<file path="src/rtl/slot_pkg.sv">
// Shared definitions for the slot machine SPI command path.
// Contents: opcode constants, frame length, reel/credit types, receiver FSM states.
package slot_pkg;

  localparam logic [7:0] OP_SPIN  = 8'h01;
  localparam logic [7:0] OP_WIN   = 8'h02;
  localparam logic [7:0] OP_TOTAL = 8'h03;

  localparam int FRAME_BITS = 24;

  typedef logic [2:0]  sprite_idx_t;
  typedef logic [11:0] credits_t;

  typedef enum logic [1:0] {
    ST_IDLE   = 2'd0,
    ST_SHIFT  = 2'd1,
    ST_COMMIT = 2'd2
  } spi_state_t;

endpackage

</file>
<file path="src/rtl/spi_pin_sync.sv">
// N-flop synchronizer for one asynchronous pin, with a registered edge detector.
// Ports:
//   clk, reset_n  system clock, async active-low reset
//   pin           asynchronous input
//   level         synchronized level
//   rise, fall    one-clk pulses on synchronized transitions
module spi_pin_sync #(
  parameter int   STAGES    = 2,
  parameter logic RESET_VAL = 1'b0
) (
  input  logic clk,
  input  logic reset_n,
  input  logic pin,
  output logic level,
  output logic rise,
  output logic fall
);

  logic [STAGES-1:0] sync_q;
  logic              prev_q;

  always_ff @(posedge clk or negedge reset_n) begin
    if (!reset_n) begin
      sync_q <= {STAGES{RESET_VAL}};
      prev_q <= RESET_VAL;
    end else begin
      sync_q <= {sync_q[STAGES-2:0], pin};
      prev_q <= sync_q[STAGES-1];
    end
  end

  assign level = sync_q[STAGES-1];
  assign rise  = sync_q[STAGES-1] & ~prev_q;
  assign fall  = ~sync_q[STAGES-1] & prev_q;

endmodule

</file>
<file path="src/rtl/spi_command_receiver.sv">
// SPI mode-0 target receiving fixed 24-bit command frames (spin result, win
// credits, total credits) and returning a status byte on sdo.
// Ports:
//   clk, reset_n            pixel clock (>= 8x sclk), async active-low reset
//   sclk, copi, cs          SPI pins from the MCU (cs active-low)
//   sdo                     status byte, MSB first, during the first 8 bits
//   done                    spin-finished level from the memory controller
//   reel1/2/3_idx           reel sprite indices, start_spin pulse
//   win_credits, is_win     last win amount and its update pulse
//   total_credits, is_total last credit total and its update pulse
//
// state  | meaning
// IDLE   | waiting for cs to fall
// SHIFT  | frame in progress, shifting copi in and status out
// COMMIT | one cycle: decode a complete frame and update outputs
module spi_command_receiver
  import slot_pkg::*;
#(
  parameter int         SYNC_STAGES = 2,
  parameter logic [3:0] STATUS_ID   = 4'hA
) (
  input  logic        clk,
  input  logic        reset_n,
  input  logic        sclk,
  input  logic        copi,
  input  logic        cs,
  output logic        sdo,
  input  logic        done,
  output sprite_idx_t reel1_idx,
  output sprite_idx_t reel2_idx,
  output sprite_idx_t reel3_idx,
  output logic        start_spin,
  output credits_t    win_credits,
  output logic        is_win,
  output credits_t    total_credits,
  output logic        is_total
);

  localparam logic [4:0] FRAME_CNT = 5'(FRAME_BITS);

  logic sclk_lvl, sclk_rise, sclk_fall;
  logic cs_lvl, cs_rise, cs_fall;
  logic copi_lvl, copi_rise, copi_fall;

  spi_pin_sync #(.STAGES(SYNC_STAGES), .RESET_VAL(1'b0)) u_sync_sclk (
    .clk(clk), .reset_n(reset_n), .pin(sclk),
    .level(sclk_lvl), .rise(sclk_rise), .fall(sclk_fall)
  );

  spi_pin_sync #(.STAGES(SYNC_STAGES), .RESET_VAL(1'b1)) u_sync_cs (
    .clk(clk), .reset_n(reset_n), .pin(cs),
    .level(cs_lvl), .rise(cs_rise), .fall(cs_fall)
  );

  spi_pin_sync #(.STAGES(SYNC_STAGES), .RESET_VAL(1'b0)) u_sync_copi (
    .clk(clk), .reset_n(reset_n), .pin(copi),
    .level(copi_lvl), .rise(copi_rise), .fall(copi_fall)
  );

  // Only edges of sclk/cs and the level of copi drive the logic.
  logic unused_sync;
  assign unused_sync = ^{sclk_lvl, cs_lvl, copi_rise, copi_fall};

  spi_state_t  state;
  logic [4:0]  bit_cnt;
  logic [23:0] rx_reg;
  logic [7:0]  tx_reg;
  logic        cs_fall_pend;
  logic        done_d;
  logic        done_sticky;
  logic        is_win_seen;
  logic        spin_busy;

  logic       done_rise;
  logic [7:0] status;

  assign done_rise = done & ~done_d;
  assign status    = {STATUS_ID, 1'b0, is_win_seen, spin_busy, done_sticky};

  always_ff @(posedge clk or negedge reset_n) begin
    if (!reset_n) begin
      state         <= ST_IDLE;
      bit_cnt       <= '0;
      rx_reg        <= '0;
      tx_reg        <= '0;
      cs_fall_pend  <= 1'b0;
      done_d        <= 1'b0;
      done_sticky   <= 1'b0;
      is_win_seen   <= 1'b0;
      spin_busy     <= 1'b0;
      sdo           <= 1'b0;
      reel1_idx     <= '0;
      reel2_idx     <= '0;
      reel3_idx     <= '0;
      start_spin    <= 1'b0;
      win_credits   <= '0;
      is_win        <= 1'b0;
      total_credits <= '0;
      is_total      <= 1'b0;
    end else begin
      start_spin <= 1'b0;
      is_win     <= 1'b0;
      is_total   <= 1'b0;
      done_d     <= done;

      if (is_win)     is_win_seen <= 1'b1;
      if (start_spin) spin_busy   <= 1'b1;
      if (done_rise)  spin_busy   <= 1'b0;

      case (state)
        ST_IDLE: begin
          sdo <= 1'b0;
          if (cs_fall || cs_fall_pend) begin
            state        <= ST_SHIFT;
            cs_fall_pend <= 1'b0;
            tx_reg       <= status;
            sdo          <= status[7];
            bit_cnt      <= '0;
            done_sticky  <= 1'b0;
          end
        end

        ST_SHIFT: begin
          if (cs_rise) begin
            state <= (bit_cnt == FRAME_CNT) ? ST_COMMIT : ST_IDLE;
            sdo   <= 1'b0;
          end else begin
            if (sclk_rise && bit_cnt != FRAME_CNT) begin
              rx_reg  <= {rx_reg[22:0], copi_lvl};
              bit_cnt <= bit_cnt + 5'd1;
            end
            if (sclk_fall) begin
              tx_reg <= {tx_reg[6:0], 1'b0};
              // tx_reg[6] is the bit that becomes tx_reg[7] after this shift.
              sdo    <= (bit_cnt < 5'd8) ? tx_reg[6] : 1'b0;
            end
          end
        end

        ST_COMMIT: begin
          state <= ST_IDLE;
          // The edge detector only pulses once; remember a fall seen here.
          if (cs_fall) cs_fall_pend <= 1'b1;
          case (rx_reg[23:16])
            OP_SPIN: begin
              reel1_idx   <= rx_reg[15:13];
              reel2_idx   <= rx_reg[12:10];
              reel3_idx   <= rx_reg[9:7];
              start_spin  <= 1'b1;
              is_win_seen <= 1'b0;
            end
            OP_WIN: begin
              win_credits <= rx_reg[11:0];
              is_win      <= 1'b1;
            end
            OP_TOTAL: begin
              total_credits <= rx_reg[11:0];
              is_total      <= 1'b1;
            end
            default: ;
          endcase
        end

        default: state <= ST_IDLE;
      endcase

      // A done edge in the same cycle as the frame-start clear must survive.
      if (done_rise) done_sticky <= 1'b1;
    end
  end

endmodule

</file>
<file path="config.mk">
export PLATFORM = asap7
export DESIGN_NAME = spi_command_receiver
export DESIGN_NICKNAME = d
export VERILOG_FILES = /design/src/rtl/slot_pkg.sv /design/src/rtl/spi_pin_sync.sv /design/src/rtl/spi_command_receiver.sv
export SDC_FILE = /design/constraint.sdc
export NUM_CORES = 1
export LEC_CHECK = 0
export BUFFER_PORTS_ARGS = -buffer_cell BUFx2_ASAP7_75t_R
export CAP_MARGIN = 0
export CORE_ASPECT_RATIO = 0.8
export CORE_MARGIN = 2.5
export CORE_UTILIZATION = 54
export CORNER = TC
export CTS_CLUSTER_DIAMETER = 20
export DETAILED_ROUTE_END_ITERATION = 7
export GPL_TIMING_DRIVEN = 0
export PLACE_DENSITY = 0.78
export SYNTH_ARGS = -nofsm -noshare
export SYNTH_HDL_FRONTEND = slang
export SYNTH_SLANG_ARGS = --single-unit
</file>
<file path="constraint.sdc">
# times in ps, capacitances in fF
create_clock -name clk -period 440 [get_ports clk]
set_clock_uncertainty 5 [all_clocks]
set_input_delay 66 -clock clk [delete_from_list [all_inputs] [get_ports clk]]
set_output_delay 66 -clock clk [all_outputs]
set_load 2 [all_outputs]
</file>
<file path="asap7_excerpts/config.mk">
# Excerpt of asap7/config.mk
# A value set with ?= is a default, which the design's own settings replace.
export DONT_USE_CELLS          = *x1p*_ASAP7* *xp*_ASAP7*
export DONT_USE_CELLS          += SDF* ICG*
export MIN_ROUTING_LAYER       ?= M2
export MIN_CLK_ROUTING_LAYER   ?= M4
export MAX_ROUTING_LAYER       ?= M7
</file>
<file path="asap7_excerpts/tech.lef">
# Excerpt of asap7/lef/asap7_tech_1x_201209.lef
LAYER M1
  TYPE ROUTING ;
  DIRECTION VERTICAL ;
  PITCH 0.036 ;
  WIDTH 0.018 ;
END M1
LAYER M2
  TYPE ROUTING ;
  DIRECTION HORIZONTAL ;
  WIDTH 0.018 ;
  PITCH 0.045 0.036 ;
END M2
LAYER M3
  TYPE ROUTING ;
  DIRECTION VERTICAL ;
  PITCH 0.036 ;
  WIDTH 0.018 ;
END M3
LAYER M4
  TYPE ROUTING ;
  DIRECTION HORIZONTAL ;
  PITCH 0.048 ;
  WIDTH 0.024 ;
END M4
LAYER M5
  TYPE ROUTING ;
  DIRECTION VERTICAL ;
  PITCH 0.048 ;
  WIDTH 0.024 ;
END M5
LAYER M6
  TYPE ROUTING ;
  DIRECTION HORIZONTAL ;
  PITCH 0.064 ;
  WIDTH 0.032 ;
END M6
LAYER M7
  TYPE ROUTING ;
  DIRECTION VERTICAL ;
  PITCH 0.064 ;
  WIDTH 0.032 ;
  TYPE ROUTING ;
  DIRECTION VERTICAL ;
END M7
# Excerpt of asap7/lef/asap7sc7p5t_28_R_1x_220121a.lef
SITE asap7sc7p5t
  CLASS CORE ;
  SIZE 0.054 BY 0.270 ;
END asap7sc7p5t
</file>
<file path="asap7_excerpts/setRC.tcl">
# Excerpt of asap7/setRC.tcl
# Resistance in kohm and capacitance in fF, per um of wire. Final timing uses extracted values instead.
set_layer_rc -layer M2 -resistance 4.62311E-02 -capacitance 1.84542E-01
set_layer_rc -layer M3 -resistance 3.63251E-02 -capacitance 1.53955E-01
set_layer_rc -layer M4 -resistance 2.03083E-02 -capacitance 1.89434E-01
set_layer_rc -layer M5 -resistance 1.93005E-02 -capacitance 1.71593E-01
set_layer_rc -layer M6 -resistance 1.18619E-02 -capacitance 1.76146E-01
set_layer_rc -layer M7 -resistance 1.25311E-02 -capacitance 1.47030E-01
set_wire_rc -signal -resistance 3.23151E-02 -capacitance 1.73323E-01
set_wire_rc -clock -resistance 5.13971E-02 -capacitance 1.44549E-01
</file>
<file path="asap7_excerpts/cells.lib">
/* Parts of the Liberty data used for synthesis and timing (excerpt, values as in the source).
   Cells: for some kinds of gate, the type with the most instances after synthesis of the first run.
   It also covers part of the worst setup path after synthesis of the first run. Delay tables are
   given for some arcs of that path. Further tables are examples, with their first few index points
   only. Units and nominal conditions, the same in each file, are given once. Everything else is
   left out. */
/* asap7/lib/NLDM/asap7sc7p5t_AO_RVT_TT_nldm_211120.lib.gz */
library (asap7sc7p5t_AO_RVT_TT_nldm_211120) {
  delay_model : table_lookup;
  capacitive_load_unit (1,ff);
  leakage_power_unit : "1pW";
  time_unit : "1ps";
  voltage_unit : "1V";
  input_threshold_pct_fall : 50;
  input_threshold_pct_rise : 50;
  nom_temperature : 25;
  nom_voltage : 0.7;
  output_threshold_pct_fall : 50;
  output_threshold_pct_rise : 50;
  slew_lower_threshold_pct_fall : 10;
  slew_lower_threshold_pct_rise : 10;
  slew_upper_threshold_pct_fall : 90;
  slew_upper_threshold_pct_rise : 90;
  operating_conditions (PVT_0P7V_25C) {
    process : 1;
    temperature : 25;
    voltage : 0.7;
  }
  lu_table_template (delay_template_7x7_x1) {
    variable_1 : input_net_transition;
    variable_2 : total_output_net_capacitance;
  }
  cell (AOI21x1_ASAP7_75t_R) {
    area : 0.11664;
    pin (Y) {
      direction : output;
      function : "(!A1 * !B) + (!A2 * !B)";
      timing () {
        related_pin : "A2";
        timing_sense : negative_unate;
        timing_type : combinational;
        cell_rise (delay_template_7x7_x1) {
          index_1 ("5, 10, 20, 40, 80, 160, 320");
          index_2 ("0.36, 0.72, 1.44, 2.88, 5.76, 11.52, 23.04");
          values ( \
            "8.81627, 10.2534, 13.0825, 18.6841, 29.846, 52.1161, 96.6249", \
            "10.205, 11.6247, 14.4887, 20.0967, 31.2791, 53.5571, 98.0454", \
            "12.4691, 14.1163, 17.1697, 22.8172, 33.9947, 56.2696, 100.784", \
            "15.6743, 17.6764, 21.3561, 27.8388, 39.3208, 61.6117, 106.311", \
            "20.0445, 22.7222, 27.3163, 35.4464, 48.9634, 72.4076, 117.14", \
            "26.1347, 29.6034, 35.6474, 46.218, 63.007, 91.2883, 138.723", \
            "35.3782, 39.8761, 47.9934, 61.3944, 83.2175, 118.549, 175.997" \
          );
        }
      }
    }
    pin (A1) {
      direction : input;
      capacitance : 1.11252;
    }
    pin (A2) {
      direction : input;
      capacitance : 0.963289;
    }
    pin (B) {
      direction : input;
      capacitance : 1.13437;
    }
  }
}
/* asap7/lib/NLDM/asap7sc7p5t_INVBUF_RVT_TT_nldm_220122.lib.gz */
library (asap7sc7p5t_INVBUF_RVT_TT_nldm_211120) {
  lu_table_template (delay_template_7x7_x1) {
    variable_1 : input_net_transition;
    variable_2 : total_output_net_capacitance;
  }
  cell (BUFx3_ASAP7_75t_R) {
    area : 0.08748;
    pin (Y) {
      direction : output;
      function : "A";
      timing () {
        related_pin : "A";
        timing_sense : positive_unate;
        timing_type : combinational;
        cell_fall (delay_template_7x7_x1) {
          index_1 ("5, 10, 20, 40, 80, 160, 320");
          index_2 ("1.44, 2.88, 5.76, 11.52, 23.04, 46.08, 92.16");
          values ( \
            "16.6395, 18.8667, 22.6254, 29.2754, 41.9648, 67.0208, 116.975", \
            "18.3329, 20.5664, 24.3236, 30.9962, 43.6936, 68.7655, 118.733", \
            "22.0225, 24.2364, 27.9728, 34.4761, 47.1618, 72.2073, 122.171", \
            "28.2286, 30.5576, 34.4179, 41.1153, 53.6814, 78.6843, 128.637", \
            "36.802, 39.3076, 43.3931, 50.3196, 63.009, 88.0221, 137.98", \
            "48.5232, 51.374, 55.7983, 62.9923, 75.8811, 100.929, 150.946", \
            "64.3952, 67.6884, 72.6856, 80.5673, 93.6845, 118.575, 168.232" \
          );
        }
      }
    }
    pin (A) {
      direction : input;
      capacitance : 0.62959;
    }
  }
  cell (INVx1_ASAP7_75t_R) {
    area : 0.04374;
    leakage_power () {
      value : 51.1588;
    }
    pin (Y) {
      direction : output;
      function : "!A";
    }
    pin (A) {
      direction : input;
      capacitance : 0.619928;
    }
  }
}
/* asap7/lib/NLDM/asap7sc7p5t_OA_RVT_TT_nldm_211120.lib.gz */
library (asap7sc7p5t_OA_RVT_TT_nldm_211120) {
  power_lut_template (power_template_7x7_x1) {
    variable_1 : input_transition_time;
    variable_2 : total_output_net_capacitance;
  }
  cell (OA21x2_ASAP7_75t_R) {
    area : 0.10206;
    leakage_power () {
      value : 177.822;
    }
    pin (Y) {
      direction : output;
      function : "(A1 * B) + (A2 * B)";
      internal_power () {
        related_pin : "B";
        when : "(!A1 * A2)";
        rise_power (power_template_7x7_x1) {
          index_1 ("5, 10");
          index_2 ("1.44, 2.88, 5.76");
          values ( \
            "0.171632, 0.179926, 0.188341", \
            "0.167973, 0.176017, 0.184647" \
          );
        }
      }
    }
    pin (A1) {
      direction : input;
      capacitance : 0.554684;
    }
    pin (A2) {
      direction : input;
      capacitance : 0.584891;
    }
    pin (B) {
      direction : input;
      capacitance : 0.572654;
    }
  }
}
/* asap7/lib/NLDM/asap7sc7p5t_SEQ_RVT_TT_nldm_220123.lib */
library (asap7sc7p5t_SEQ_RVT_TT_nldm_220123) {
  power_lut_template (passive_power_template_7x1) {
    variable_1 : input_transition_time;
  }
  cell (DFFASRHQNx1_ASAP7_75t_R) {
    area : 0.37908;
    leakage_power () {
      value : 288.555;
    }
    pin (QN) {
      direction : output;
      function : "IQN";
    }
    pin (CLK) {
      direction : input;
      capacitance : 0.462899;
      internal_power () {
        when : "(!D * !RESETN * !SETN * !QN)";
        rise_power (passive_power_template_7x1) {
          index_1 ("5, 10, 20");
          values ( \
            "0.267014, 0.264108, 0.259228" \
          );
        }
      }
    }
    pin (D) {
      direction : input;
      capacitance : 0.561679;
    }
    pin (RESETN) {
      direction : input;
      capacitance : 0.73979;
    }
    pin (SETN) {
      direction : input;
      capacitance : 1.07945;
    }
    ff (IQN,IQNN) {
      clear : "!SETN";
      clocked_on : "CLK";
      next_state : "!D";
      preset : "!RESETN";
    }
  }
}
/* asap7/lib/NLDM/asap7sc7p5t_SIMPLE_RVT_TT_nldm_211120.lib.gz */
library (asap7sc7p5t_SIMPLE_RVT_TT_nldm_211120) {
  lu_table_template (delay_template_7x7_x1) {
    variable_1 : input_net_transition;
    variable_2 : total_output_net_capacitance;
  }
  cell (AND2x2_ASAP7_75t_R) {
    area : 0.08748;
    leakage_power () {
      value : 149.786;
    }
    pin (Y) {
      direction : output;
      function : "(A * B)";
    }
    pin (A) {
      direction : input;
      capacitance : 0.483326;
    }
    pin (B) {
      direction : input;
      capacitance : 0.526322;
    }
  }
  cell (NAND2x1_ASAP7_75t_R) {
    area : 0.08748;
    leakage_power () {
      value : 91.2355;
    }
    pin (Y) {
      direction : output;
      function : "(!A) + (!B)";
    }
    pin (A) {
      direction : input;
      capacitance : 0.990183;
    }
    pin (B) {
      direction : input;
      capacitance : 0.990331;
    }
  }
  cell (OR5x1_ASAP7_75t_R) {
    area : 0.11664;
    pin (Y) {
      direction : output;
      function : "(A) + (B) + (C) + (D) + (E)";
      timing () {
        related_pin : "C";
        timing_sense : positive_unate;
        timing_type : combinational;
        cell_fall (delay_template_7x7_x1) {
          index_1 ("5, 10, 20, 40, 80, 160, 320");
          index_2 ("0.72, 1.44, 2.88, 5.76, 11.52, 23.04, 46.08");
          values ( \
            "43.0348, 47.5751, 54.8242, 66.6973, 87.219, 125.387, 200.241", \
            "44.1317, 48.6544, 55.9246, 67.7961, 88.3239, 126.508, 201.35", \
            "46.1618, 50.6988, 57.9767, 69.8347, 90.3825, 128.526, 203.373", \
            "50.0224, 54.5835, 61.8386, 73.7033, 94.2386, 132.428, 207.255", \
            "56.4011, 61.1034, 68.5777, 80.5696, 101.269, 139.418, 214.275", \
            "65.8652, 70.776, 78.4537, 90.8087, 111.851, 150.493, 225.353", \
            "80.3674, 85.7189, 93.9004, 106.673, 128.13, 166.921, 242.318" \
          );
        }
      }
    }
    pin (A) {
      direction : input;
      capacitance : 0.516661;
    }
    pin (B) {
      direction : input;
      capacitance : 0.469667;
    }
    pin (C) {
      direction : input;
      capacitance : 0.468006;
    }
    pin (D) {
      direction : input;
      capacitance : 0.468636;
    }
    pin (E) {
      direction : input;
      capacitance : 0.505944;
    }
  }
}
</file>
# ---- After elaboration in Yosys (flattened, before gate mapping)
# Cells that the tools add are included.
dict set report classes {
  add_sub_neg 1
  magnitude_cmp 1
  eq_ne 14
  mux 33
  bitwise_logic 11
  n_reduce_logical 18
}
# cell count
set ops {}
lappend ops {{$mux W7} 3}
lappend ops {{$mux W1} 19}
lappend ops {{$eq A8 B2 Y1 const B} 2}
lappend ops {{$mux W5} 3}
lappend ops {{$pmux W7 S2} 1}
lappend ops {{$ne A2 B2 Y1 const B} 6}
lappend ops {{$reduce_and A2 Y1} 6}
lappend ops {{$pmux W5 S2} 1}
lappend ops {{$reduce_bool A2 Y1} 5}
lappend ops {{$eq A8 B1 Y1 const B} 1}
lappend ops {{$reduce_and A4 Y1} 2}
lappend ops {{$mux W2} 3}
lappend ops {{$not A1 Y1} 6}
lappend ops {{$reduce_and A3 Y1} 2}
lappend ops {{$add A5 B1 Y5 const B} 1}
lappend ops {{$and A1 B1 Y1} 5}
lappend ops {{$eq A5 B5 Y1 const B} 1}
lappend ops {{$lt A5 B4 Y1 const B} 1}
lappend ops {{$ne A5 B5 Y1 const B} 1}
lappend ops {{$pmux W1 S2} 2}
lappend ops {{$pmux W2 S2} 1}
lappend ops {{$ne A3 B3 Y1 const B} 1}
lappend ops {{$eq A2 B1 Y1 const B} 1}
lappend ops {{$eq A2 B2 Y1 const B} 1}
lappend ops {{other kinds (3)} 3}
dict set report word_totals {
  register_bits 88
  input_bits 6
  out_inout_bits 37
  word_cells 101
}

# ---- Depth between registers and ports, before layout
# Gate-level depths: netlist of the first run.
dict set report logic_depth {
  ltp_word 6
  mapped_depth 7
}

# ---- Cells and area by module
# Synthesis of the first run repeated with hierarchy kept, for this count alone.
dict set report hier_totals {
  cells_unflattened 366
  hier_area_um2 58.466
}
# module instances cells_each area_each_um2
set modules_own_cells {}
lappend modules_own_cells {spi_command_receiver 1 342 53.829}
lappend modules_own_cells {spi_pin_sync 3 8 1.545}

# ---- Worst setup path after synthesis of the first run
# No wires, ideal clock.
dict set report synth_path {
  kind {reg-to-reg}
  from {register state[0]}
  to {register rx_reg[10]}
  setup_ps 26.4
  t_arrival_ps 242.7
  setup_slack_ps 165.9
  path_stages_with_launch 7
  n_path_buf 2
  cell_sequence {DFFASRHQNx1 INVx4 NAND2x1 OR5x1 BUFx3 BUFx3 AOI21x1}
}
dict set report synth_between {
  elab_chain_cells 2
}
# element line_no
set synth_rtl {}
lappend synth_rtl {{from (decl)} spi_command_receiver.sv:64} ;# spi_state_t state;
lappend synth_rtl {{from (signal assigned)} spi_command_receiver.sv:125} ;# state <= (bit_cnt == FRAME_CNT) ? ST_COMMIT : ST_IDLE;
lappend synth_rtl {{$eq A2 B1 Y1} spi_command_receiver.sv:110} ;# case (state)
lappend synth_rtl {{$reduce_and A3 Y1 (no line)} n/a}
lappend synth_rtl {{to (signal assigned)} spi_command_receiver.sv:129} ;# rx_reg <= {rx_reg[22:0], copi_lvl};
lappend synth_rtl {{to (decl)} spi_command_receiver.sv:66} ;# logic [23:0] rx_reg;
# No other way between the ends.
# A chain may end at the register's enable or synchronous reset.

# ---- Worst setup path in the final report of the first run
dict set report layout_path {
  from {register state[0]}
  to {register rx_reg[13]}
}
# Same word-level chain as after synthesis.

# ---- The excerpt's cells in the synthesized netlist of the first run
# lib_cell count area_um2
set synth_cells_by_type {}
lappend synth_cells_by_type {DFFASRHQNx1 88 33.359}
lappend synth_cells_by_type {INVx1 56 2.449}
lappend synth_cells_by_type {NAND2x1 41 3.587}
lappend synth_cells_by_type {OA21x2 39 3.980}
lappend synth_cells_by_type {AND2x2 26 2.274}
lappend synth_cells_by_type {AOI21x1 24 2.799}
lappend synth_cells_by_type {BUFx3 9 0.787}
lappend synth_cells_by_type {OR5x1 2 0.233}
lappend synth_cells_by_type {{types not in the excerpt (22)} 59 6.196}
lappend synth_cells_by_type {{all cells} 344 55.666}

# ---- Worst setup path after synthesis of the first run, arc by arc
# No wires, ideal clock.
dict set report synth_path_start {
  kind {reg-to-reg}
  launch_clock_arrival_ps 0.0
}
# lib_cell arc edge_in_out input_slew_ps fanout output_load_fF cell_delay_ps
set synth_path_arcs {}
lappend synth_path_arcs {DFFASRHQNx1 {CLK -> QN} {rise -> fall} 0.0 6 4.83 74.6}
lappend synth_path_arcs {INVx4 {A -> Y} {fall -> rise} 50.5 5 2.92 16.4}
lappend synth_path_arcs {NAND2x1 {B -> Y} {rise -> fall} 18.6 8 5.14 23.8}
lappend synth_path_arcs {OR5x1 {C -> Y} {fall -> fall} 39.6 2 1.03 51.9}
lappend synth_path_arcs {BUFx3 {A -> Y} {fall -> fall} 18.5 10 7.20 29.1}
lappend synth_path_arcs {BUFx3 {A -> Y} {fall -> fall} 20.7 10 9.62 32.6}
lappend synth_path_arcs {AOI21x1 {A2 -> Y} {fall -> rise} 26.0 1 0.56 14.4}
dict set report synth_path_end {
  t_arrival_ps 242.7
  t_required_ps 408.6
  setup_slack_ps 165.9
}

==> results of run 1 <==
## power by group
group / switching [µW] / total (µW) / internal [µW]
clock: 83.8 / 153 / 69.0
combinational: 69.4 / 128 / 58.8
sequential: 58.5 / 300 / 241
total: 212 / 581 / 369
## per-stage QoR
step	utilization [%]	setup WS, ps
final	69.4	143
after global routing	69.4	132
after CTS	69.4	143
after detailed placement	66.8	142
after global placement	66.0	146
after floorplan	-	166
## per-layer routing
layer	up-vias	global-route usage, %	part of all wire [%]
M1	1312	-	-
M2	1956	11.9	38
M3	173	10.4	50
M4	33	2.67	10
M5	0	1.34	2.5
M6	0	0	0
M7	-	0	0
## repair_timing
item,4_1_cts,5_1_grt
setup endpoints to repair,0,0
hold buffers,5,0
hold endpoints to repair,17,0
## cells by family (layout without fill, tap and decap cells)
group,count (synthesis),after routing
and+or+nand+nor,97,97
AOI/OAI and AO/OA,87,87
buffers and inverters,71,136
DFF,88,88
other,1,88
## final cells by class
class / instances / share of cell area (%)
plain buffers: 13 / 1.77
clock buffers: 12 / 2.22
clock inverters: 4 / 0.905
inverters: 58 / 3.84
multi-input cells: 184 / 27.3
flip-flops and latches: 88 / 49.3
well taps: 64 / 2.76
tie cells: 88 / 5.69
repair buffers: 49 / 6.21
## critical path, cell delays in order (launching register included)
cell,delay [ps]
DFFASRHQNx1,88
INVx4,18
NAND2x1,27
OR5x1,54
BUFx3,30
BUFx3,35
AOI21x1,17
## synthesized netlist by cell type
cell type,n
AND5x1,3
INVx1,56
BUFx3,9
AO32x1,2
AO221x2,1
NAND2x1,41
OR2x2,1
AND3x1,10
AND2x4,2
AO22x1,2
INVx4,1
TIEHIx1,1
OA21x2,39
AND4x2,1
BUFx6f,1
OR5x1,2
AOI211x1,1
BUFx2,2
AO21x2,2
AND4x1,3
AND2x2,26
AO21x1,4
BUFx4f,1
DFFASRHQNx1,88
AOI22x1,3
OAI21x1,6
OA211x2,3
INVx2,1
AOI21x1,24
OR3x1,8
## worst paths after layout
check,slack [ps],end,cells past startpoint
hold / removal,6,tx_reg[0],2
min in group clk,9,u_sync_copi.sync_q[0],2
hold reg to reg,42,u_sync_cs.sync_q[1],1
max in group asynchronous,317,reel2_idx[2],4
setup / recovery,143,rx_reg[13],6
setup reg to reg,143,rx_reg[13],6
==> results.md, run 1 <==
* Outcome: finished clean
* Setup bufs post-CTS at 0
* Main combinational cell family by area after synthesis: compound AO/OA/AOI/OAI gates
* Post-synthesis compound-gate area fraction at 17.3%
* Hold WS at 6.39 ps
* Area growth from synthesis to layout at 21.5%
* First-pass DRT Iterations at 4
* First-pass GRT wire length at 1600 µm
* Residual DRC at 0
* Fraction of the mapped netlist area in adder cells at 0%
* CTS sink count at 88
* Post-route cell area at 67.7 µm²
* Fmax at 3.36 GHz
* Power Total at 581 µW
* Die X at 16.4 µm
* Routed M4 length at 100 µm
* Xor/xnor share of the synthesized area at 0%
* All-Layer GR Usage at 5.39%
* Unrepaired setup endpoints after global routing: no
* Worst-case clock buffer depth at 2
* Setup Viol. Count Final at 0
* Syn Area/Cell at 0.162 µm²
* Crit path max fanout at 10
* Core Footprint at 97.5 µm²
* Routed via count at 3474
* Total gr overflow at 0
* Die area at 230 µm²
* CTS tree: done
* Hold Vio Cnt, Final at 0
* Clock latency at the later pin of the worst-skew pair at 66 ps
* Pleak at 0.0502 µW
* CP Capture Type: flip-flop
* Post-DP HPWL at 725 µm
* Die height at 14.1 µm
* Total Negative Setup Slacks at 0 ps
* Slew margin rel. at 78.5%
* Final Max Tran Viols at 0
* DRT M2 WL at 367 µm
* Io pins at 43
* Final min period at 297 ps
* Routed WL at 977 µm
* Most frequent cells in the layout: 88 x DFFASRHQNx1, 88 x TIEHIx1, 56 x INVx1, 48 x BUFx2, 41 x NAND2x1
* Number of global-route vias before repair at 3181
* Critical path type: flip-flop to flip-flop
* N_diodes at 0
* Synth warn at 1
* Synth cell types at 30
* Max reg flops at 24
* Reg clk slew, reported paths at 27 ps
* Req. time, crit path at 482 ps
* VDD IR-drop max at 4.47 mV
* Top-area cell type share of the netlist area at 59.9%
* Max cap viols at 0
* Antenna viol nets, final at 0
* Post-CTS Resized at 0
* Placed standard-cell area at 65.2 µm²
* Fin cells at 560
* IO Port Bufs at 42
* Reg2reg start: state[0]
* Fin crit share at 67.6%
* Worst-margin pin slew at 68.9 ps
* Largest net degree at the start of global routing at 41
* Dpl cells at 539
* Drt via density at 6.20
* Starting Density at 57.1%
* Fillers at 500
* Pwr Density at 8580 nW/µm²
* Proportion of layout cells with a drive suffix above 1 at 31.3%
* M3 WL at 484 µm
* Critical Path Start: state[0]
* Post-synth top area cell: DFFASRHQNx1
* Tightest Hold Check Type: input pin to async pin
* H-Tree Depth at 3
* Post-Syn Area at 55.7 µm²
* Sequential element share of the synthesized area at 59.9%
* Flops & latches, synth at 88
* Routability cong. at 0.540
* Area of the multi-input gates at 18.5 µm²
* FF/Latch Area at 33.4 µm²
* Synth top area cells: DFFASRHQNx1 60%, OA21x2 7.2%, NAND2x1 6.4%, AOI21x1 5.0%, INVx1 4.4%
* Drt wl/cell at 1.74 µm
* Cells after Synth at 344
* Nets at 497
* Startpoint Class: flip-flop
* # rows at 32
* Simple-gate share of the synthesized area at 15.8%
* DR iter-0 viols at 71
* CTS root buf: BUFx4
* Total CTS buffers at 9
* Critical path arrival at 339 ps
(Power assumes the default switching activity.)
==> run 2, diff against run 1 <==
--- a/config.mk
+++ b/config.mk
@@ -9,12 +9,12 @@
 export CAP_MARGIN = 0
 export CORE_ASPECT_RATIO = 0.8
 export CORE_MARGIN = 2.5
-export CORE_UTILIZATION = 54
+export CORE_UTILIZATION = 53
 export CORNER = TC
 export CTS_CLUSTER_DIAMETER = 20
 export DETAILED_ROUTE_END_ITERATION = 7
 export GPL_TIMING_DRIVEN = 0
-export PLACE_DENSITY = 0.78
+export PLACE_DENSITY = 0.79
 export SYNTH_ARGS = -nofsm -noshare
 export SYNTH_HDL_FRONTEND = slang
 export SYNTH_SLANG_ARGS = --single-unit
==> constraint.sdc (replaced) <==
# times in ps, capacitances in fF
create_clock -name clk -period 255 [get_ports clk]
set_clock_uncertainty 5 [all_clocks]
set_input_delay 38.25 -clock clk [delete_from_list [all_inputs] [get_ports clk]]
set_output_delay 38.25 -clock clk [all_outputs]
set_load 2 [all_outputs]
==> run 2 against run 1 <==
Against the previous run: critical path depth unchanged; core utilization rose by 5.8 points; wire length is 18% higher; largest cell class unchanged; the run now ends with negative setup slack unresolved; final cell count increased by 10%; critical path type unchanged.
==> results.md, run 2 (synthesis gave the netlist of run 1 again) <==
* Critical Path, Cell by Cell: BUFx3 -> OA211x2 -> AO32x1 -> BUFx6f -> OA211x2 -> AO21x2
* Critical path arrival at 331 ps (-9 ps)
* Routed WL at 1150 µm (+18%)
* Post-route cell area at 76.3 µm² (+13%)
* Setup Viol. Count Final at 69 (+69)
* First-pass GRT wire length at 1780 µm (+11%)
* Number of global-route vias before repair at 3489 (+9.7%)
* Nets at 551 (+11%)
* CP max stage cell: DFFASRHQNx1
* First-pass DRT Iterations at 4 (unchanged)
* Pwr Density at 14200 nW/µm² (+65%)
* Starting Density at 54.8% (-2.3 points)
* Worst-margin pin slew at 145 ps (+76.0 ps)
* DR iter-0 viols at 57 (-20%)
* Drt wl/cell at 1.86 µm (+6.8%)
* Die height at 14.2 µm (+0.60%)
* Placed standard-cell area at 65.8 µm² (+0.89%)
* Power Total at 1080 µW (+86%)
* Outcome: finished, violations left
* Fin cells at 616 (+10%)
* Worst-case clock buffer depth at 2 (unchanged)
* Pleak at 0.0681 µW (+36%)
* Pre-CTS setup slack at -35.9 ps (-178 ps)
* Reg clk slew, reported paths at 29 ps (+2 ps)
* Hold Vio Cnt, Final at 0 (unchanged)
* Clock latency at the later pin of the worst-skew pair at 65 ps (about the same)
* Max stage delay on crit path at 72 ps (-15 ps)
* N_diodes at 0 (unchanged)
* Total CTS buffers at 9 (unchanged)
* Max cap viols at 0 (unchanged)
* # rows at 33 (+3.1%)
* Slew margin rel. at 54.7% (-24 points)
* IO Port Bufs at 42 (unchanged)
* Largest net degree at the start of global routing at 48 (+17%)
* Fin crit share at 108% (+40 points)
* Most used cell along the critical path: OA211x2
* Tightest Hold Check Type: input pin to async pin
* Startpoint Class: flip-flop
* VDD IR-drop max at 4.10 mV (-8.4%)
* Core Footprint at 102 µm² (+4.1%)
* Unrepaired setup endpoints after global routing: yes
* All-Layer GR Usage at 5.94% (+0.55 points)
* CTS root buf: BUFx4
* Fmax at 3.63 GHz (+8.1%)
* Antenna viol nets, final at 0 (unchanged)
* Routed via count at 3911 (+13%)
* Die X at 16.5 µm (+0.65%)
* Violated checks: negative setup slack
* Drt via density at 6.35 (+2.3%)
* Die area at 233 µm² (+1.3%)
* WP buf/inv at 2 (-1)
* CTS sink count at 88 (unchanged)
* Dpl cells at 540 (+0.19%)
* Util after Layout at 75.2% (+5.8 points)
* Critical path type: flip-flop to flip-flop
* CP delay by family, top: compound AO/OA/AOI/OAI gates
* Total gr overflow at 0 (unchanged)
* Proportion of layout cells with a drive suffix above 1 at 44.0% (+13 points)
* H-Tree Depth at 3 (unchanged)
* Final Max Tran Viols at 0 (unchanged)
* Post-DP HPWL at 713 µm (-1.6%)
* Crit path max fanout at 6 (-4)
* Most frequent cells in the layout: 88 x DFFASRHQNx1, 88 x TIEHIx1, 57 x BUFx2, 53 x INVx1, 39 x OA21x2
* Max reg flops at 24 (unchanged)
* Area growth from synthesis to layout at 37.1%
* CP Capture Type: flip-flop
* Final min period at 275 ps (-22.2 ps)
* CTS tree: done
* Setup ws final at -20.3 ps (-163 ps)
* Residual DRC at 0 (unchanged)
* Routability cong. at 0.548 (+1.5%)
* Io pins at 43 (unchanged)
* Req. time, crit path at 311 ps (-171 ps)
-- run 2: worst min-delay path, cell delays in order --
cell   delay, ps
BUFx2         13
BUFx2         16
BUFx3         51
-- run 2: per-layer routing --
layer	vias up	GRT usage, %	routed length (µm)
M6	0	0	0
M4	37	2.44	133
M3	251	12.0	582
M7	-	0	0
M5	0	1.28	21
M1	1420	-	-
M2	2203	13.2	411
-- run 2: cell type report --
class,count,area [µm²]
clock buffers,11,1.17
repair buffers,103,9.86
well taps,66,1.92
tie cells,88,3.85
clock inverters,5,0.685
fillers,456,25.2
inverters,58,2.67
flip-flops and latches,88,33.4
plain buffers,13,2.36
multi-input cells,184,20.5
-- run 2: what timing repair did --
item,4_1_cts,5_1_grt
pin swaps,7,6
gates resized for setup,24,45
hold buffers,14,1
gates cloned,3,3
setup buffers,32,7
setup endpoints to repair,65,69
endpoints found under the hold margin,44,1
-- run 2: report_power, final --
group	switching, µW	internal [µW]
clock	145	92.0
combinational	151	159
sequential	117	416
total	413	667
-- run 2: stage by stage --
stage / setup TNS (ps) / hold WS [ps]
CTS: -264 / 1.00
global route: -974 / 13.2
floorplan: -205 / 6.58
global placement: -1309 / 38.7
detailed placement: -1440 / 38.8
finish: -644 / 11.4
-- run 2: worst paths after layout --
check                      slack [ps]  cells after the start                start                     to
min in group clk                   17                      4                 sclk  u_sync_sclk.sync_q[0]
hold reg to reg                    41                      1  u_sync_cs.sync_q[0]    u_sync_cs.sync_q[1]
setup reg to reg                  -20                      6             state[1]              tx_reg[2]
max in group asynchronous         137                      4              reset_n           reel2_idx[0]
hold / removal                     11                      3              reset_n              tx_reg[0]
setup / recovery                  -20                      6             state[1]              tx_reg[2]
==> run 3, diff against run 2 <==
--- a/config.mk
+++ b/config.mk
@@ -9,12 +9,12 @@
 export CAP_MARGIN = 0
 export CORE_ASPECT_RATIO = 0.8
 export CORE_MARGIN = 2.5
-export CORE_UTILIZATION = 53
+export CORE_UTILIZATION = 54
 export CORNER = TC
 export CTS_CLUSTER_DIAMETER = 20
 export DETAILED_ROUTE_END_ITERATION = 7
 export GPL_TIMING_DRIVEN = 0
-export PLACE_DENSITY = 0.79
+export PLACE_DENSITY = 0.78
 export SYNTH_ARGS = -nofsm -noshare
 export SYNTH_HDL_FRONTEND = slang
 export SYNTH_SLANG_ARGS = --single-unit
==> constraint.sdc (replaced) <==
# times in ps, capacitances in fF
create_clock -name clk -period 270 [get_ports clk]
set_clock_uncertainty 5 [all_clocks]
set_input_delay 40.5 -clock clk [delete_from_list [all_inputs] [get_ports clk]]
set_output_delay 40.5 -clock clk [all_outputs]
set_load 2 [all_outputs]
==> run 3 against run 2 <==
Against the previous run: the flow now finishes without violations; critical path depth rose by 1; design area fell by 7.6%; sequential share of layout area rose by 3.6 points; combinational power fell by 13%; fmax rose by 3.3%; total power fell by 8.7%; clock power barely moved; non-clock buffer count fell by 25; die area fell by 1.2%; hold slack got worse by 5.3 ps; largest cell class unchanged.
==> results.md, run 3 (synthesis gave the netlist of run 1 again) <==
* Outcome: finished clean
* CP max stage cell: DFFASRHQNx1
* Max reg flops at 24 (unchanged)
* Critical path type: flip-flop to flip-flop
* Die height at 14.1 µm (-0.60%)
* Pleak at 0.0550 µW (-19%)
* Proportion of layout cells with a drive suffix above 1 at 35.4% (-8.6 points)
* Crit path max fanout at 11 (+5)
* CTS tree: done
* Clk pwr share at 23.7% (+1.7 points)
* Reg clk slew, reported paths at 29 ps (about the same)
* Total Negative Setup Slacks at 0 ps (+644 ps)
* Critical path arrival at 307 ps (-24 ps)
* IO Port Bufs at 42 (unchanged)
* DR iter-0 viols at 82 (+44%)
* Setup Viol. Count Final at 0 (-100%)
* Post-DP HPWL at 724 µm (+1.5%)
* Fin crit share at 98.7% (-9.2 points)
* Die area at 230 µm² (-1.2%)
* Drt wl/cell at 1.75 µm (-6.3%)
* Most used cell along the critical path: BUFx6f
* NetSw at 367 µW (-11%)
* All-Layer GR Usage at 5.48% (-0.45 points)
* Routed WL at 1030 µm (-10%)
* Slew margin rel. at 58.8% (+4.1 points)
* CTS root buf: BUFx4
* H-Tree Depth at 3 (unchanged)
* WP buf/inv at 3 (+1)
* Most frequent cells in the layout: 88 x DFFASRHQNx1, 88 x TIEHIx1, 55 x INVx1, 54 x BUFx2, 40 x NAND2x1
* Sequential power share at 48.8% (-0.5 points)
* Total gr overflow at 0 (unchanged)
* Routability cong. at 0.545 (-0.49%)
* Hold WS at 6.02 ps (-5.34 ps)
* # rows at 32 (-3.0%)
* Max stage delay on crit path at 74 ps (+2 ps)
* Antenna viol nets, final at 0 (unchanged)
* Unrepaired setup endpoints after global routing: yes
* Worst-case clock buffer depth at 2 (unchanged)
* CTS sink count at 88 (unchanged)
* Tightest Hold Check Type: input pin to flip-flop
* VDD IR-drop max at 5.72 mV (+40%)
* Final Max Tran Viols at 0 (unchanged)
* Largest net degree at the start of global routing at 47 (-2.1%)
* Final min period at 267 ps (-8.68 ps)
* Pwr Density at 14000 nW/µm² (-1.2%)
* Req. time, crit path at 311 ps (about the same)
* Starting Density at 57.1% (+2.3 points)
* Critical Path, Cell by Cell: INVx1 -> OR5x1 -> AND4x1 -> BUFx6f -> BUFx6f -> AND2x2 -> AOI21x1
* Nets at 526 (-4.5%)
* Io pins at 43 (unchanged)
* Area growth from synthesis to layout at 26.7%
* N_diodes at 0 (unchanged)
* Residual DRC at 0 (unchanged)
* Clock latency at the later pin of the worst-skew pair at 64 ps (about the same)
* Internal power at 620 µW (-7.1%)
* Hold Vio Cnt, Final at 0 (unchanged)
* First-pass DRT Iterations at 3 (-1)
* Logic pwr share at 27.5% (-1.2 points)
* Number of global-route vias before repair at 3321 (-4.8%)
* Core Footprint at 97.5 µm² (-3.9%)
* CP delay by family, top: simple AND/OR/NAND/NOR gates
* Drt via density at 6.09 (-4.1%)
* R2r setup slk at 3 ps (+24 ps)
* Routed via count at 3586 (-8.3%)
* Worst-margin pin slew at 132 ps (-13.2 ps)
* Net Sw Frac at 37.2% (-1.1 points)
* Startpoint Class: flip-flop
* Fmax at 3.75 GHz (+3.3%)
* CP Capture Type: flip-flop
* Total CTS buffers at 9 (unchanged)
* Fillers at 494 (+8.3%)
* Max cap viols at 0 (unchanged)
* Die X at 16.4 µm (-0.65%)
* First-pass GRT wire length at 1640 µm (-7.7%)
## run 3: changes by cell type in the layout (fill, tap and decap cells not counted), sizes merged
cell and delta:
CKINVDC +1, BUF -26
## run 3: power by group through the flow
stage               clock [µW]  combinational, µW  sequential (µW)
CTS                        236                248              481
floorplan                    0                177              482
global route               247                287              488
detailed placement           0                207              498
global placement             0                201              496
finish                     234                271              481
## run 3: per-layer routing
layer / part of all wire (%) / wire length (µm) / vias up / global-route usage (%)
M4: 10 / 108 / 32 / 1.93
M3: 51 / 521 / 194 / 11.3
M6: 0 / 0 / 0 / 0
M2: 37 / 378 / 1990 / 12.3
M1: - / - / 1370 / -
M7: 0 / 0 / - / 0
M5: 2.0 / 21 / 0 / 1.08
## run 3: stage by stage
step | cell area, µm² | util (%) | worst slack, ps | instances | power [µW]
2_1_floorplan | 59.5 | - | -2.53 | 431 | 660
3_3_place_gp | 64.5 | 66.1 | -21.9 | 537 | 696
3_5_place_dp | 64.9 | 66.6 | -24.3 | 538 | 705
4_1_cts | 69.2 | 70.9 | 0.872 | 577 | 964
5_1_grt | 70.6 | 72.4 | -3.35 | 589 | 1020
6_report | 70.6 | 72.4 | 3.41 | 589 | 986
## run 3: worst paths after layout
path | startpoint | to | depth (start not counted)
max in group asynchronous | reset_n | u_sync_cs.sync_q[1] | 4
max | bit_cnt[2] | rx_reg[10] | 7
min | done | done_d | 3
min reg2reg | u_sync_sclk.sync_q[0] | u_sync_sclk.sync_q[1] | 1
min in group asynchronous | reset_n | tx_reg[2] | 3
max reg2reg | bit_cnt[2] | rx_reg[10] | 7
## run 3: what timing repair did
action,CTS,global route
resized for setup,12,14
cloned,0,2
hold buffers,11,2
setup endpoints to repair,64,35
endpoints found under the hold margin,48,3
pin swaps,1,3
setup buffers,13,8
## run 3: worst min-delay path: stages
cell and delay [ps]:
BUFx2 15, BUFx2 18, BUFx2 20
## run 3: area by class of cell
class	count	area, µm²	area share [%]
Sequential cell	88	33.4	47.3
Multi-Input combinational cell	184	18.5	26.3
Timing Repair Buffer	79	6.56	9.30
Tie cell	88	3.85	5.46
Inverter	58	2.61	3.70
Tap cell	64	1.87	2.65
Buffer	12	1.63	2.31
Clock buffer	10	1.12	1.59
Clock inverter	6	1.02	1.45
